This design was run with a modified .lib file in place of the original IHP SG13G2 PDK's. Gate delays, capacitances and power were changed (see the excerpt below), so these are not the results of the original IHP SG13G2. The PDK's .lef, .gds and wire RC files are unchanged.

<file path="src/rtl/fir_mac_core.sv">
// Sequential-MAC FIR core: one multiplier time-shared over TAPS cycles per sample,
// coefficients loaded serially, output saturated to DATA_W after an arithmetic shift.
module fir_mac_core #(
  parameter int unsigned DATA_W = 8,
  parameter int unsigned COEF_W = 8,
  parameter int unsigned TAPS   = 4,
  parameter int unsigned SHIFT  = 0
) (
  input  logic              clk,
  input  logic              rst_n,
  input  logic [DATA_W-1:0] in_data,
  input  logic              in_valid,
  output logic              in_ready,
  input  logic [COEF_W-1:0] coef_in,
  input  logic              coef_wr,
  output logic [DATA_W-1:0] y,
  output logic              y_valid,
  output logic              busy
);

  localparam int unsigned K_W    = (TAPS > 1) ? $clog2(TAPS) : 1;
  localparam int unsigned PROD_W = DATA_W + COEF_W;
  localparam int unsigned ACC_W  = PROD_W + $clog2(TAPS);
  localparam int          Y_MAX_I = (2 ** (DATA_W - 1)) - 1;
  localparam int          Y_MIN_I = -(2 ** (DATA_W - 1));
  localparam logic signed [ACC_W-1:0] Y_MAX = ACC_W'(Y_MAX_I);
  localparam logic signed [ACC_W-1:0] Y_MIN = ACC_W'(Y_MIN_I);

  typedef enum logic [1:0] {
    IDLE = 2'd0,
    MAC  = 2'd1,
    OUT  = 2'd2
  } state_e;

  state_e                    state_q, state_d;
  logic signed [DATA_W-1:0]  x_q    [TAPS];
  logic signed [DATA_W-1:0]  x_d    [TAPS];
  logic signed [COEF_W-1:0]  coef_q [TAPS];
  logic signed [COEF_W-1:0]  coef_d [TAPS];
  logic signed [ACC_W-1:0]   acc_q, acc_d;
  logic        [K_W-1:0]     k_q, k_d;
  logic        [DATA_W-1:0]  y_q, y_d;
  logic                      y_valid_q, y_valid_d;
  logic                      in_ready_q, in_ready_d;
  logic                      busy_q, busy_d;
  logic signed [PROD_W-1:0]  prod_c;
  logic signed [ACC_W-1:0]   r_c;

  assign in_ready = in_ready_q;
  assign busy     = busy_q;
  assign y        = y_q;
  assign y_valid  = y_valid_q;

  // Next-state, datapath and registered-output computation.
  always_comb begin
    state_d   = state_q;
    x_d       = x_q;
    coef_d    = coef_q;
    acc_d     = acc_q;
    k_d       = k_q;
    y_d       = y_q;
    y_valid_d = 1'b0;
    prod_c    = PROD_W'(x_q[k_q]) * PROD_W'(coef_q[k_q]);
    r_c       = acc_q >>> SHIFT;

    case (state_q)
      IDLE: begin
        // Coefficient shift happens before the MAC starts, so a same-cycle
        // write is already visible to the accepted sample.
        if (coef_wr) begin
          for (int unsigned i = 1; i < TAPS; i++) coef_d[i] = coef_q[i-1];
          coef_d[0] = coef_in;
        end
        if (in_valid) begin
          for (int unsigned i = 1; i < TAPS; i++) x_d[i] = x_q[i-1];
          x_d[0]  = in_data;
          acc_d   = '0;
          k_d     = '0;
          state_d = MAC;
        end
      end
      MAC: begin
        acc_d = acc_q + ACC_W'(prod_c);
        if (k_q == K_W'(TAPS - 1)) begin
          k_d     = '0;
          state_d = OUT;
        end else begin
          k_d = k_q + K_W'(1);
        end
      end
      OUT: begin
        if (r_c > Y_MAX)      y_d = {1'b0, {(DATA_W-1){1'b1}}};
        else if (r_c < Y_MIN) y_d = {1'b1, {(DATA_W-1){1'b0}}};
        else                  y_d = DATA_W'(r_c);
        y_valid_d = 1'b1;
        state_d   = IDLE;
      end
      default: state_d = IDLE;
    endcase

    in_ready_d = (state_d == IDLE);
    busy_d     = (state_d != IDLE);
  end

  // State and datapath registers; reset restores identity coefficients.
  always_ff @(posedge clk or negedge rst_n) begin
    if (!rst_n) begin
      state_q    <= IDLE;
      acc_q      <= '0;
      k_q        <= '0;
      y_q        <= '0;
      y_valid_q  <= 1'b0;
      in_ready_q <= 1'b1;
      busy_q     <= 1'b0;
      for (int unsigned i = 0; i < TAPS; i++) begin
        x_q[i]    <= '0;
        coef_q[i] <= (i == 0) ? COEF_W'(1) : '0;
      end
    end else begin
      state_q    <= state_d;
      acc_q      <= acc_d;
      k_q        <= k_d;
      y_q        <= y_d;
      y_valid_q  <= y_valid_d;
      in_ready_q <= in_ready_d;
      busy_q     <= busy_d;
      for (int unsigned i = 0; i < TAPS; i++) begin
        x_q[i]    <= x_d[i];
        coef_q[i] <= coef_d[i];
      end
    end
  end

endmodule

</file>
<file path="config.mk">
export PLATFORM = ihp-sg13g2
export DESIGN_NAME = fir_mac_core
export DESIGN_NICKNAME = d
export VERILOG_FILES = /design/src/rtl/fir_mac_core.sv
export SDC_FILE = /design/constraint.sdc
export NUM_CORES = 1
export LEC_CHECK = 0
export BUFFER_PORTS_ARGS = -buffer_cell sg13g2_buf_2
export CAP_MARGIN = 20
export CORE_UTILIZATION = 45
export DETAILED_ROUTE_END_ITERATION = 8
export LIB_FILES = /design/modified/sg13g2_stdcell_typ_1p20V_25C.lib
export PLACE_DENSITY = 0.68
export RECOVER_POWER = 50
export SLEW_MARGIN = 15
export SYNTH_ARGS = -nofsm -noshare
export SYNTH_HDL_FRONTEND = slang
export SYNTH_SLANG_ARGS = --single-unit
</file>
<file path="constraint.sdc">
create_clock -name clk -period 2.5 [get_ports clk]
set_input_delay 0.375 -clock clk [delete_from_list [all_inputs] [get_ports clk]]
set_output_delay 0.375 -clock clk [all_outputs]
set_load 0.05 [all_outputs]
</file>
<file path="ihp-sg13g2_excerpts/config.mk">
# Excerpt of ihp-sg13g2/config.mk
# A value set with ?= is a default, which the design's own settings replace.
export DONT_USE_CELLS += \
sg13g2_lgcp_1 \
sg13g2_sighold \
sg13g2_slgcp_1 \
sg13g2_dfrbp_2
export IO_PLACER_V ?= Metal2
export IO_PLACER_H ?= Metal3
export CORE_MARGIN ?= 17.5
export PLACE_DENSITY ?= 0.65
export MIN_ROUTING_LAYER    ?= Metal2
export MAX_ROUTING_LAYER    ?= Metal5
</file>
<file path="ihp-sg13g2_excerpts/tech.lef">
# Excerpt of ihp-sg13g2/lef/sg13g2_tech.lef
LAYER Metal2
  TYPE ROUTING ;
  DIRECTION VERTICAL ;
  PITCH 0.48 ;
  WIDTH 0.20 ;
END Metal2
LAYER Metal3
  TYPE ROUTING ;
  DIRECTION HORIZONTAL ;
  PITCH 0.42 ;
  WIDTH 0.20 ;
END Metal3
LAYER Metal4
  TYPE ROUTING ;
  DIRECTION VERTICAL ;
  PITCH 0.48 ;
  WIDTH 0.20 ;
END Metal4
LAYER Metal5
  TYPE ROUTING ;
  DIRECTION HORIZONTAL ;
  PITCH 0.42 ;
  WIDTH 0.20 ;
END Metal5
# Excerpt of ihp-sg13g2/lef/sg13g2_stdcell.lef
SITE CoreSite
  CLASS CORE ;
  SIZE 0.48 BY 3.78 ;
END CoreSite
</file>
<file path="ihp-sg13g2_excerpts/setRC.tcl">
# Excerpt of ihp-sg13g2/setRC.tcl
# Resistance in kohm and capacitance in pF, per um of wire. Final timing uses extracted values instead.
set_layer_rc -layer Metal2 -resistance 2.53519E-03 -capacitance 1.69121E-04
set_layer_rc -layer Metal3 -resistance 1.54329E-03 -capacitance 1.82832E-04
set_layer_rc -layer Metal4 -resistance 6.31424E-04 -capacitance 1.66454E-04
set_layer_rc -layer Metal5 -resistance 6.84051E-04 -capacitance 8.57431E-05
set_wire_rc -signal -resistance 2.07259E-03 -capacitance 1.73072E-04
set_wire_rc -clock -resistance 2.48603E-03 -capacitance 1.44812E-04
</file>
<file path="ihp-sg13g2_excerpts/modified/cells.lib">
/* modified .lib (not the original values) */
/* An excerpt, not the whole library; the values are the modified ones that the flow read. Cells:
   for some kinds of gate, the type with the most instances after synthesis of run 1. It also covers
   part of the worst setup path after layout of run 1. Delay tables are given for some arcs of that
   path, cut to the rows and columns near its slews and loads. Where several tables fit an arc's
   edges, the slowest sets its delay; tables that set no delay on this path are left out. Further
   tables are examples, with their first few index points only. Other cells, attributes and tables
   are omitted. */
/* /design/modified/sg13g2_stdcell_typ_1p20V_25C.lib (modified) */
library (sg13g2_stdcell_typ_1p20V_25C) {
  delay_model : table_lookup;
  capacitive_load_unit (1,pf);
  leakage_power_unit : "1pW";
  time_unit : "1ns";
  voltage_unit : "1V";
  nom_voltage : 1.2;
  power_lut_template (POWER_7x7ds1) {
    variable_1 : input_transition_time;
    variable_2 : total_output_net_capacitance;
  }
  lu_table_template (TIMING_DELAY_7x7ds1) {
    variable_1 : input_net_transition;
    variable_2 : total_output_net_capacitance;
  }
  power_lut_template (passive_POWER_7x1ds1) {
    variable_1 : input_transition_time;
  }
  cell (sg13g2_a21oi_1) {
    area : 9.072;
    cell_leakage_power : 51.5147;
    pin (Y) {
      direction : "output";
      function : "!((A1*A2)+B1)";
    }
    pin (A1) {
      direction : "input";
      capacitance : 0.00229058;
    }
    pin (A2) {
      direction : "input";
      capacitance : 0.00231761;
    }
    pin (B1) {
      direction : "input";
      capacitance : 0.0021875;
    }
  }
  cell (sg13g2_a22oi_1) {
    area : 10.8486;
    pin (Y) {
      direction : "output";
      function : "!((A1*A2)+(B1*B2))";
      timing () {
        related_pin : "A1";
        timing_sense : negative_unate;
        timing_type : combinational;
        when : "(A2 * B1)";
        cell_rise (TIMING_DELAY_7x7ds1) {
          index_1 ("0.0186, 0.0966");
          index_2 ("0.001, 0.0234");
          values ( \
            "0.0335267, 0.115041", \
            "0.0508574, 0.135691" \
          );
        }
      }
    }
    pin (A1) {
      direction : "input";
      capacitance : 0.00235874;
    }
    pin (A2) {
      direction : "input";
      capacitance : 0.00235272;
    }
    pin (B1) {
      direction : "input";
      capacitance : 0.00230878;
    }
    pin (B2) {
      direction : "input";
      capacitance : 0.0022917;
    }
  }
  cell (sg13g2_and2_1) {
    area : 9.072;
    cell_leakage_power : 100.455;
    pin (X) {
      direction : "output";
      function : "(A*B)";
      timing () {
        related_pin : "A";
        timing_sense : positive_unate;
        timing_type : combinational;
        cell_rise (TIMING_DELAY_7x7ds1) {
          index_1 ("0.0186, 0.0966");
          index_2 ("0.001, 0.0234");
          values ( \
            "0.0450823, 0.0918558", \
            "0.0669713, 0.114407" \
          );
        }
      }
    }
    pin (A) {
      direction : "input";
      capacitance : 0.00188149;
    }
    pin (B) {
      direction : "input";
      capacitance : 0.00187673;
    }
  }
  cell (sg13g2_buf_1) {
    area : 7.2576;
    cell_leakage_power : 82.7377;
    pin (X) {
      direction : "output";
      function : "A";
    }
    pin (A) {
      direction : "input";
      capacitance : 0.00226339;
    }
  }
  cell (sg13g2_buf_8) {
    area : 23.5872;
    pin (X) {
      direction : "output";
      function : "A";
      timing () {
        related_pin : "A";
        timing_sense : positive_unate;
        timing_type : combinational;
        cell_rise (TIMING_DELAY_7x7ds1) {
          index_1 ("0.0186, 0.0966");
          index_2 ("0.001, 0.1872, 0.312");
          values ( \
            "0.0569878, 0.131285, 0.17603", \
            "0.0955521, 0.171049, 0.215641" \
          );
        }
      }
    }
    pin (A) {
      direction : "input";
      capacitance : 0.00856578;
    }
  }
  cell (sg13g2_dfrbpq_1) {
    area : 48.9888;
    cell_leakage_power : 484.99;
    pin (Q) {
      direction : "output";
      function : "IQ";
    }
    pin (CLK) {
      direction : "input";
      capacitance : 0.00207726;
      internal_power () {
        rise_power (passive_POWER_7x1ds1) {
          index_1 ("0.0186, 0.0966, 0.174");
          values ( \
            "0.0108259, 0.0104473, 0.0104732" \
          );
        }
      }
    }
    pin (D) {
      direction : "input";
      capacitance : 0.00106471;
    }
    pin (RESET_B) {
      direction : "input";
      capacitance : 0.00381499;
    }
    ff (IQ,IQN) {
      clear : "RESET_B'";
      clocked_on : "CLK";
      next_state : "D";
    }
  }
  cell (sg13g2_dfrbpq_2) {
    area : 50.8032;
    pin (Q) {
      direction : "output";
      function : "IQ";
      timing () {
        related_pin : "CLK";
        timing_sense : non_unate;
        timing_type : rising_edge;
        cell_rise (TIMING_DELAY_7x7ds1) {
          index_1 ("0.0186, 0.0966");
          index_2 ("0.001, 0.0468");
          values ( \
            "0.132308, 0.189004", \
            "0.161972, 0.21866" \
          );
        }
      }
    }
    pin (CLK) {
      direction : "input";
      capacitance : 0.00208429;
    }
    pin (D) {
      direction : "input";
      capacitance : 0.00106746;
    }
    pin (RESET_B) {
      direction : "input";
      capacitance : 0.00384804;
    }
    ff (IQ,IQN) {
      clear : "RESET_B'";
      clocked_on : "CLK";
      next_state : "D";
    }
  }
  cell (sg13g2_inv_1) {
    area : 5.4432;
    cell_leakage_power : 30.8716;
    pin (Y) {
      direction : "output";
      function : "!(A)";
      timing () {
        related_pin : "A";
        timing_sense : negative_unate;
        timing_type : combinational;
        cell_rise (TIMING_DELAY_7x7ds1) {
          index_1 ("0.0186, 0.0966, 0.174");
          index_2 ("0.001, 0.0234");
          values ( \
            "0.0205647, 0.0848969", \
            "0.0398334, 0.127379", \
            "0.0494593, 0.16103" \
          );
        }
      }
    }
    pin (A) {
      direction : "input";
      capacitance : 0.00229396;
    }
  }
  cell (sg13g2_mux2_1) {
    area : 18.144;
    cell_leakage_power : 113.316;
    pin (X) {
      direction : "output";
      function : "(!S*A0)+(S*A1)";
      internal_power () {
        related_pin : "S";
        rise_power (POWER_7x7ds1) {
          index_1 ("0.0186, 0.0966");
          index_2 ("0.001, 0.0234");
          values ( \
            "0.00626297, 0.00652559", \
            "0.00619995, 0.00644924" \
          );
        }
      }
    }
    pin (A0) {
      direction : "input";
      capacitance : 0.00225225;
    }
    pin (A1) {
      direction : "input";
      capacitance : 0.00233653;
    }
    pin (S) {
      direction : "input";
      capacitance : 0.00409075;
    }
  }
  cell (sg13g2_mux4_1) {
    area : 38.1024;
    pin (X) {
      direction : "output";
      function : "(A0*(!S0*!S1))+(A1*(S0*!S1))+(A2*(!S0*S1))+(A3*(S0*S1))";
      timing () {
        related_pin : "S0";
        timing_sense : negative_unate;
        timing_type : combinational;
        when : "(A2 * !A3 * S1)";
        cell_fall (TIMING_DELAY_7x7ds1) {
          index_1 ("0.0186, 0.0966");
          index_2 ("0.001, 0.0234, 0.039, 0.0648");
          values ( \
            "0.190938, 0.270263, 0.309685, 0.368721", \
            "0.229739, 0.308926, 0.348454, 0.40772" \
          );
        }
      }
    }
    pin (A0) {
      direction : "input";
      capacitance : 0.00225374;
    }
    pin (A1) {
      direction : "input";
      capacitance : 0.00223539;
    }
    pin (A2) {
      direction : "input";
      capacitance : 0.00225265;
    }
    pin (A3) {
      direction : "input";
      capacitance : 0.00230268;
    }
    pin (S0) {
      direction : "input";
      capacitance : 0.00668151;
    }
    pin (S1) {
      direction : "input";
      capacitance : 0.00406462;
    }
  }
  cell (sg13g2_nand2_1) {
    area : 7.2576;
    cell_leakage_power : 58.4968;
    pin (Y) {
      direction : "output";
      function : "!(A*B)";
      timing () {
        related_pin : "B";
        timing_sense : negative_unate;
        timing_type : combinational;
        cell_rise (TIMING_DELAY_7x7ds1) {
          index_1 ("0.0186, 0.0966, 0.174");
          index_2 ("0.001, 0.0234");
          values ( \
            "0.0148283, 0.0505327", \
            "0.0292525, 0.0747449", \
            "0.0369252, 0.094136" \
          );
        }
      }
    }
    pin (A) {
      direction : "input";
      capacitance : 0.00259734;
    }
    pin (B) {
      direction : "input";
      capacitance : 0.00268031;
    }
  }
  cell (sg13g2_nor2_1) {
    area : 7.2576;
    cell_leakage_power : 80.4358;
    pin (Y) {
      direction : "output";
      function : "!(A+B)";
    }
    pin (A) {
      direction : "input";
      capacitance : 0.00288865;
    }
    pin (B) {
      direction : "input";
      capacitance : 0.00277311;
    }
  }
  cell (sg13g2_nor3_1) {
    area : 9.072;
    pin (Y) {
      direction : "output";
      function : "!(A+B+C)";
      timing () {
        related_pin : "B";
        timing_sense : negative_unate;
        timing_type : combinational;
        cell_fall (TIMING_DELAY_7x7ds1) {
          index_1 ("0.0966, 0.174");
          index_2 ("0.001, 0.0234");
          values ( \
            "0.0521985, 0.11601", \
            "0.0671028, 0.149183" \
          );
        }
      }
    }
    pin (A) {
      direction : "input";
      capacitance : 0.00286043;
    }
    pin (B) {
      direction : "input";
      capacitance : 0.00287115;
    }
    pin (C) {
      direction : "input";
      capacitance : 0.00275382;
    }
  }
  cell (sg13g2_o21ai_1) {
    area : 9.072;
    cell_leakage_power : 68.3856;
    pin (Y) {
      direction : "output";
      function : "!((A1+A2)*B1)";
      timing () {
        related_pin : "A1";
        timing_sense : negative_unate;
        timing_type : combinational;
        cell_rise (TIMING_DELAY_7x7ds1) {
          index_1 ("0.0186, 0.0966");
          index_2 ("0.001, 0.0234");
          values ( \
            "0.0641678, 0.214682", \
            "0.0915344, 0.245791" \
          );
        }
      }
    }
    pin (A1) {
      direction : "input";
      capacitance : 0.00262981;
    }
    pin (A2) {
      direction : "input";
      capacitance : 0.00260567;
    }
    pin (B1) {
      direction : "input";
      capacitance : 0.00250351;
    }
  }
  cell (sg13g2_or2_1) {
    area : 9.072;
    cell_leakage_power : 103.406;
    pin (X) {
      direction : "output";
      function : "(A+B)";
      timing () {
        related_pin : "A";
        timing_sense : positive_unate;
        timing_type : combinational;
        cell_rise (TIMING_DELAY_7x7ds1) {
          index_1 ("0.0186, 0.0966");
          index_2 ("0.001, 0.0234");
          values ( \
            "0.0467844, 0.101543", \
            "0.0776302, 0.132823" \
          );
        }
      }
    }
    pin (A) {
      direction : "input";
      capacitance : 0.00187625;
    }
    pin (B) {
      direction : "input";
      capacitance : 0.00174581;
    }
  }
  cell (sg13g2_xnor2_1) {
    area : 14.5152;
    cell_leakage_power : 85.6975;
    pin (Y) {
      direction : "output";
      function : "!(A^B)";
      internal_power () {
        related_pin : "B";
        rise_power (POWER_7x7ds1) {
          index_1 ("0.0186, 0.0966");
          index_2 ("0.001, 0.0234");
          values ( \
            "0.0058069, 0.00578277", \
            "0.00556075, 0.00567584" \
          );
        }
      }
    }
    pin (A) {
      direction : "input";
      capacitance : 0.00573423;
    }
    pin (B) {
      direction : "input";
      capacitance : 0.00519008;
    }
  }
  cell (sg13g2_xor2_1) {
    area : 14.5152;
    pin (X) {
      direction : "output";
      function : "(A^B)";
      timing () {
        related_pin : "A";
        timing_sense : positive_unate;
        timing_type : combinational;
        when : "!B";
        cell_rise (TIMING_DELAY_7x7ds1) {
          index_1 ("0.0966, 0.174, 0.3294");
          index_2 ("0.001, 0.0234");
          values ( \
            "0.0717433, 0.159607", \
            "0.0881839, 0.175631", \
            "0.11242, 0.199387" \
          );
        }
      }
    }
    pin (A) {
      direction : "input";
      capacitance : 0.00586018;
    }
    pin (B) {
      direction : "input";
      capacitance : 0.00523832;
    }
  }
}
</file>
Results with the modified .lib:
The excerpt's cells in the synthesized netlist of run 1 --
Instances and area:
- nand2_1 | number 126, area of all instances 914.5 µm²
- o21ai_1 | number 113, area of all instances 1025.1 µm²
- xnor2_1 | number 105, area of all instances 1524.1 µm²
- dfrbpq_1 | number 97, area of all instances 4751.9 µm²
- nor2_1 | number 80, area of all instances 580.6 µm²
- mux2_1 | number 71, area of all instances 1288.2 µm²
- a21oi_1 | number 53, area of all instances 480.8 µm²
- xor2_1 | number 42, area of all instances 609.6 µm²
- buf_1 | number 40, area of all instances 290.3 µm²
- inv_1 | number 30, area of all instances 163.3 µm²
- and2_1 | number 26, area of all instances 235.9 µm²
- nor3_1 | number 19, area of all instances 172.4 µm²
- mux4_1 | number 17, area of all instances 647.7 µm²
- or2_1 | number 17, area of all instances 154.2 µm²
- a22oi_1 | number 12, area of all instances 130.2 µm²
- buf_8 | number 8, area of all instances 188.7 µm²
- other types (20) | number 203, area of all instances 2360.5 µm²
- total | number 1059, area of all instances 15518.1 µm²

Slew, load and delay along the final worst setup path of run 1 --
Loads are pin plus wire capacitance. Wire resistance can move a delay away from a plain table lookup.
Start of the path: path kind register to register, launch clock arrival 0.3015 ns
Arcs:
- dfrbpq_2 | timing arc CLK -> Q, transitions rise -> rise, wire delay to the input 0.0000 ns, slew at the input 0.0282 ns, load capacitance 0.0328 pF, arc delay 0.1752 ns
- buf_8 | timing arc A -> X, transitions rise -> rise, wire delay to the input 0.0003 ns, slew at the input 0.0611 ns, load capacitance 0.0621 pF, arc delay 0.1023 ns
- mux4_1 | timing arc S0 -> X, transitions rise -> fall, wire delay to the input 0.0006 ns, slew at the input 0.0448 ns, load capacitance 0.0376 pF, arc delay 0.3187 ns
- buf_8 | timing arc A -> X, transitions fall -> fall, wire delay to the input 0.0011 ns, slew at the input 0.1372 ns, load capacitance 0.0279 pF, arc delay 0.1253 ns
- nand2_1 | timing arc B -> Y, transitions fall -> rise, wire delay to the input 0.0003 ns, slew at the input 0.0305 ns, load capacitance 0.0124 pF, arc delay 0.0360 ns
- xnor2_1 | timing arc B -> Y, transitions rise -> rise, wire delay to the input 0.0001 ns, slew at the input 0.0353 ns, load capacitance 0.0064 pF, arc delay 0.0601 ns
- xnor2_1 | timing arc A -> Y, transitions rise -> rise, wire delay to the input 0.0001 ns, slew at the input 0.0550 ns, load capacitance 0.0152 pF, arc delay 0.1006 ns
- xor2_1 | timing arc B -> X, transitions rise -> rise, wire delay to the input 0.0002 ns, slew at the input 0.1001 ns, load capacitance 0.0172 pF, arc delay 0.1331 ns
- xnor2_1 | timing arc A -> Y, transitions rise -> rise, wire delay to the input 0.0002 ns, slew at the input 0.1099 ns, load capacitance 0.0099 pF, arc delay 0.0922 ns
- xnor2_1 | timing arc A -> Y, transitions rise -> fall, wire delay to the input 0.0002 ns, slew at the input 0.0744 ns, load capacitance 0.0107 pF, arc delay 0.0742 ns
- a22oi_1 | timing arc B1 -> Y, transitions fall -> rise, wire delay to the input 0.0001 ns, slew at the input 0.0542 ns, load capacitance 0.0199 pF, arc delay 0.1144 ns
- xor2_1 | timing arc A -> X, transitions rise -> rise, wire delay to the input 0.0003 ns, slew at the input 0.1232 ns, load capacitance 0.0060 pF, arc delay 0.0970 ns
- xnor2_1 | timing arc B -> Y, transitions rise -> rise, wire delay to the input 0.0000 ns, slew at the input 0.0543 ns, load capacitance 0.0143 pF, arc delay 0.0932 ns
- xnor2_1 | timing arc A -> Y, transitions rise -> rise, wire delay to the input 0.0002 ns, slew at the input 0.0970 ns, load capacitance 0.0147 pF, arc delay 0.1092 ns
- nor3_1 | timing arc B -> Y, transitions rise -> fall, wire delay to the input 0.0002 ns, slew at the input 0.0981 ns, load capacitance 0.0047 pF, arc delay 0.0630 ns
- o21ai_1 | timing arc A1 -> Y, transitions fall -> rise, wire delay to the input 0.0001 ns, slew at the input 0.0388 ns, load capacitance 0.0152 pF, arc delay 0.1674 ns
- buf_1 | timing arc A -> X, transitions rise -> rise, wire delay to the input 0.0001 ns, slew at the input 0.1716 ns, load capacitance 0.0090 pF, arc delay 0.1294 ns
- nand4_1 | timing arc B -> Y, transitions rise -> fall, wire delay to the input 0.0001 ns, slew at the input 0.0503 ns, load capacitance 0.0087 pF, arc delay 0.0803 ns
- a21oi_2 | timing arc A1 -> Y, transitions fall -> rise, wire delay to the input 0.0001 ns, slew at the input 0.0719 ns, load capacitance 0.0251 pF, arc delay 0.0827 ns
- and2_1 | timing arc A -> X, transitions rise -> rise, wire delay to the input 0.0006 ns, slew at the input 0.0780 ns, load capacitance 0.0100 pF, arc delay 0.0806 ns
- nand4_1 | timing arc D -> Y, transitions rise -> fall, wire delay to the input 0.0001 ns, slew at the input 0.0360 ns, load capacitance 0.0035 pF, arc delay 0.0610 ns
- a22oi_1 | timing arc A1 -> Y, transitions fall -> rise, wire delay to the input 0.0000 ns, slew at the input 0.0660 ns, load capacitance 0.0028 pF, arc delay 0.0509 ns
End of the path: arrival time 2.6533 ns, data required time 2.7161 ns, slack 0.0629 ns

Results with the modified .lib:
==> results of run 1 <==
[layer usage]
metal	vias up	routed length [µm]	global-route usage (%)
Metal1	3918	-	-
Metal2	3338	15300	18.7
Metal3	140	12300	12.2
Metal4	0	589	0.0632
Metal5	-	0	0
[worst paths after layout]
path                            depth (start not counted)        from         end  slack, ns
min in group asynchronous                               1       rst_n     x_q[13]       0.33
worst max register to register                         21      k_q[0]   acc_q[17]       0.06
worst max-delay path                                   21      k_q[0]   acc_q[17]       0.06
max in group asynchronous                               4       rst_n  coef_q[24]       1.47
worst min register to register                          2        y[0]        y[0]       0.21
worst min-delay path                                    2  coef_in[0]  coef_q[24]       0.21
[placed cells by master (no fill, tap or decap), drive strengths merged, types with 32 or more instances in the layout]
| cell type | Yosys | layout |
|---|---|---|
| buf | 90 | 212 |
| nand2 | 133 | 133 |
| o21ai | 113 | 113 |
| xnor2 | 105 | 105 |
| dfrbpq | 97 | 97 |
| nor2 | 81 | 81 |
| mux2 | 71 | 71 |
| a21oi | 59 | 59 |
| xor2 | 42 | 42 |
| inv | 32 | 32 |
[cell families (layout without fill, tap and decap cells)]
kind of cell              count (synthesis)  in the layout  share of synthesized area [%]
muxes                                    88             88                           12.5
AOI/OAI and AO/OA                       220            220                           14.2
buffers and inverters                   122            244                           7.92
xor gates and xnor gates                147            147                           13.7
and+or+nand+nor                         385            385                           21.1
DFF                                      97             97                           30.6
[sequential cells by signal, indices dropped and copies added (netlist names)]
signal / cells
acc_q: 18
busy: 1
coef_q: 32
in_ready: 1
k_q: 2
state_q: 2
x_q: 32
y: 8
y_valid: 1
[cell type report]
cell class	count	area, µm²	area share [%]
multi-input cells	840	9580	56.3
flip-flops and latches	97	4760	28.0
repair buffers	180	1630	9.60
clock buffers	32	858	5.04
inverters	32	183	1.08
[critical path: stages (launching register included)]
cell and delay (ns):
dfrbpq_2 0.18, buf_8 0.10, mux4_1 0.32, buf_8 0.13, nand2_1 0.04, xnor2_1 0.06
xnor2_1 0.10, xor2_1 0.13, xnor2_1 0.09, xnor2_1 0.07, a22oi_1 0.11, xor2_1 0.10
xnor2_1 0.09, xnor2_1 0.11, nor3_1 0.06, o21ai_1 0.17, buf_1 0.13, nand4_1 0.08
a21oi_2 0.08, and2_1 0.08, nand4_1 0.06, a22oi_1 0.05
[through the flow]
stage / hold WS (ns) / utilization, %
floorplan: 0.201 / -
global placement: 0.205 / 46.3
detailed placement: 0.206 / 46.3
CTS: 0.183 / 48.9
global route: 0.206 / 50.6
finish: 0.210 / 50.6
[repair_timing]
| item | in CTS | in global routing |
|---|---|---|
| hold buffers | 0 | 0 |
| resized for setup | 1 | 28 |
| setup buffers | 2 | 52 |
| endpoints found under the setup margin | 3 | 8 |
| pin swaps | 1 | 37 |
==> flow_summary.toml, run 1 <==
[timing]
clock.fmax_mhz = 410
period_share_pct = 97.5
setup_ws_ns = 0.0629
setup_tns_ns = 0
tightest_slew_ns = 0.297
drv_fanout = 1
period_minus_slack_ns = 2.44
hold_viol_final = 0
rsz0062_at_grt = "yes"
drv_slew = 0
finalSetupViolCount = 0
finClkSkew_ns = 0.0132
slew_headroom_pct = 88.2

[status]
status = "finished with violations"
failed_checks = "fanout limit"

[logic_synthesis]
ys_top_cells_by_count = "126 x nand2_1, 113 x o21ai_1, 105 x xnor2_1, 97 x dfrbpq_1, 80 x nor2_1"
netlist.area_leader.share_pct = 30.6
synth_top_cell_by_area = "dfrbpq_1"
ys_types = 36
syn_area_mm2 = 0.0155
synth.most_common_cell = "nand2_1"
netlist_top_cells_area = "dfrbpq_1 31%, xnor2_1 9.8%, mux2_1 8.3%"
avgSynthCellArea_um2 = 14.7
ys_seq_area_share_pct = 30.6
synthesis.nets = 1079
synthCells = 1059
ys.flop_type = "dfrbpq_1"
yosys_warnings = 1
ys_ff_latch = 97

[critical_path]
cp-start-kind = "flip-flop"
path_max_fanout = 7
required_ns = 2.72
arrival_ns = 2.65
crit_path_end_kind = "flip-flop"
criticalPathCategory = "flip-flop to flip-flop"

[global_route]
grt.total_usage_pct = 7.58
grt_overflow = 0
grt_pass1_vias = 7088
antenna_found_initial = 0
grt_pass1_wl_um = 44300
grt_max_degree = 17

[clock_tree]
cts-buffers-inserted = 17
cts.htree.levels = 4
cts.clk_slew.worst_paths_ns = 0.03
clk_latency_ns = 0.31
clockRootBuffer = "buf_8"
clockBufferDepth = 2
cts_tree = "built"
clock-sinks = 97

[place]
post-dp-hpwl_um = 21800
post-place-cells = 1095
place_ws_ns = 0.00705
io_buffers = 30
place.gp.congestion = 0.482
place_area_mm2 = 0.0155

[finish]
finalNonFillerCells = 1181
nFillCells = 1938
syn2layout_area_growth_pct = 9.62
drive_gt1_share_pct = 9.31
final_area_mm2 = 0.0170
fin_nets = 1188
diodes = 0

[floorplan]
io_pins = 31
core_mm2 = 0.0336
die_area_mm2 = 0.0487
die_width_um = 221
tap_cells = 0
rows = 48
die_h_um = 221
initial_core_util_pct = 46.2

[detailed_routing]
viasPerCell = 6.26
postRouteAntennaNets = 0
finalWirelength_um = 28200
avgRoutedWirePerCell_um = 23.9
dr.first_iter.drc_count = 331
first_pass_iters = 4
vias = 7396
drcViolationCount = 0

[flow_run]
drv_cap = 0

[min_path]
min_path_type = "primary input to flip-flop"
Power of run 1 is left out: the tool's default activity adds up to more than one toggle a clock period on the data nets, which glitch-free logic cannot reach.
==> run 2: changes to the inputs <==
ABC_AREA = 1   (was not set)
CORE_ASPECT_RATIO = 1.25   (was not set)
CORE_MARGIN = 20   (was not set)
PLACE_DENSITY = 0.69   (was 0.68)
Results with the modified .lib:
==> run 2 against run 1 <==
Compared with the run above: the run still ends with fanout limit unresolved; non-clock buffer count is 89 lower; flip-flop and latch count stayed put; fmax is 9.8% higher; critical path type unchanged; routed wire length is 8.9% lower; design area is 6.3% lower; cell count is 14% higher; utilization is 1.9 points lower; first-iteration DRC count is 0.60% lower; critical endpoint unchanged.
==> flow_summary.toml, run 2 <==
[logic_synthesis]
synthCells = 1269
synth_top_cell_by_area = "dfrbpq_1"
synthesis.nets = 1289
netlist_top_cells_area = "dfrbpq_1 32%, nand2_1 17%, nand3_1 7.2%"
ys.flop_type = "dfrbpq_1"
ys_top_cells_by_count = "359 x nand2_1, 149 x inv_1, 120 x nand3_1, 99 x a21oi_1, 97 x dfrbpq_1"
ys_types = 32
ys_seq_area_share_pct = 31.6
syn_area_mm2 = 0.0150
netlist.area_leader.share_pct = 31.6
synth.most_common_cell = "nand2_1"
avgSynthCellArea_um2 = 11.9
yosys_warnings = 1
ys_ff_latch = 97

[floorplan]
die_area_mm2 = 0.0497
initial_core_util_pct = 46.0
tap_cells = 0
die_h_um = 244
core_mm2 = 0.0327
die_width_um = 204
io_pins = 31
rows = 53

[global_route]
grt_overflow = 0
antenna_found_initial = 0
grt_pass1_vias = 7323
grt_pass1_wl_um = 42600
grt_max_degree = 17
grt.total_usage_pct = 7.14

[critical_path]
path_delay_family = "simple AND/OR/NAND/NOR gates"
cp-start-kind = "flip-flop"
crit_path_end_kind = "flip-flop"
cpMostUsedCell = "nand2_1"
path_max_fanout = 8
criticalPathCategory = "flip-flop to flip-flop"
required_ns = 2.72
slowest_delay_ns = 0.20
cp_slowest_cell = "buf_1"
arrival_ns = 2.44
cp_num_buf_inv = 5

[finish]
drive_gt1_share_pct = 6.69
final_util_pct = 48.7
layout_commonest_cell = "nand2_1"
fin_nets = 1352
multi_input_area_mm2 = 0.00862
diodes = 0
final_cell_mix = "360 x nand2_1, 149 x inv_1, 120 x nand3_1, 99 x a21oi_1, 97 x dfrbpq_1"
reg_top3 = "coef_q (32), x_q (32), acc_q (18)"
syn2layout_area_growth_pct = 5.94
seqCellArea_mm2 = 0.00475
nFillCells = 2028

[clock_tree]
clock-sinks = 97
holdBufCountCts = 0
clockRootBuffer = "buf_8"
post_cts_resize_count = 0
post_cts.repair.setup_buffers = 0
cts.clk_slew.worst_paths_ns = 0.03
clk_latency_ns = 0.30
cts.htree.levels = 4
clockBufferDepth = 2
cts_tree = "built"
cts-buffers-inserted = 17

[detailed_routing]
viasPerCell = 5.68
drcViolationCount = 0
postRouteAntennaNets = 0
first_pass_iters = 4
avgRoutedWirePerCell_um = 19.1
dr.first_iter.drc_count = 329
finalWirelength_um = 25700
vias = 7636

[place]
place.gp.congestion = 0.485
place_ws_ns = 0.307
post-dp-hpwl_um = 21100
io_buffers = 30

[timing]
setup_tns_ns = 0
period_share_pct = 88.8
setup_ws_ns = 0.281
slew_headroom_pct = 83.8
finClkSkew_ns = 0.00240
period_minus_slack_ns = 2.22
hold_viol_final = 0
tightest_slew_ns = 0.405
drv_fanout = 1
rsz0062_at_grt = "no"
drv_slew = 0
finalSetupViolCount = 0
clock.fmax_mhz = 451

[flow_run]
drv_cap = 0

[min_path]
min_path_type = "primary input to flip-flop"

[status]
status = "finished with violations"
failed_checks = "fanout limit"
run 2: cell families (layout without fill, tap and decap cells):
| kind of cell | Yosys count | after routing | share of synthesized area [%] |
|---|---|---|---|
| AO/OA/AOI/OAI | 170 | 170 | 10.4 |
| flip-flops | 97 | 97 | 31.6 |
| XOR/XNOR | 100 | 100 | 9.65 |
| buffers and inverters | 212 | 288 | 11.0 |
| multiplexers | 3 | 3 | 0.362 |
| AND/OR/NAND/NOR | 687 | 687 | 36.9 |
run 2: layout make-up:
class	instances	area share [%]
Multi-Input combinational cell	960	54.1
Inverter	165	6.16
Sequential cell	97	29.8
Clock buffer	32	5.39
Timing Repair Buffer	91	4.50
run 2: final timing paths:
kind                                 start          to  slack (ns)  cells past startpoint
worst max-delay path                k_q[0]   acc_q[17]        0.28                     29
min in group asynchronous            rst_n     x_q[14]        0.32                      1
worst min-delay path            coef_in[0]  coef_q[24]        0.20                      2
max in group asynchronous            rst_n  coef_q[12]        1.47                      4
worst min register to register   coef_q[3]   coef_q[3]        0.21                      2
worst max register to register      k_q[0]   acc_q[17]        0.28                     29
run 2: metal layers:
metal   global-route usage, %  wire length (µm)
Metal4                      0               962
Metal3                   10.6             10400
Metal2                   18.9             14300
Metal5                      0                17
run 2: stage by stage:
step	instances	area, µm²	hold slack (ns)
6_report	1345	15900	0.200
5_1_grt	1345	15900	0.181
2_1_floorplan	1269	15000	0.199
4_1_cts	1345	15900	0.173
3_3_place_gp	1313	15100	0.206
3_5_place_dp	1313	15100	0.209
Power of run 2 is left out for the same reason.
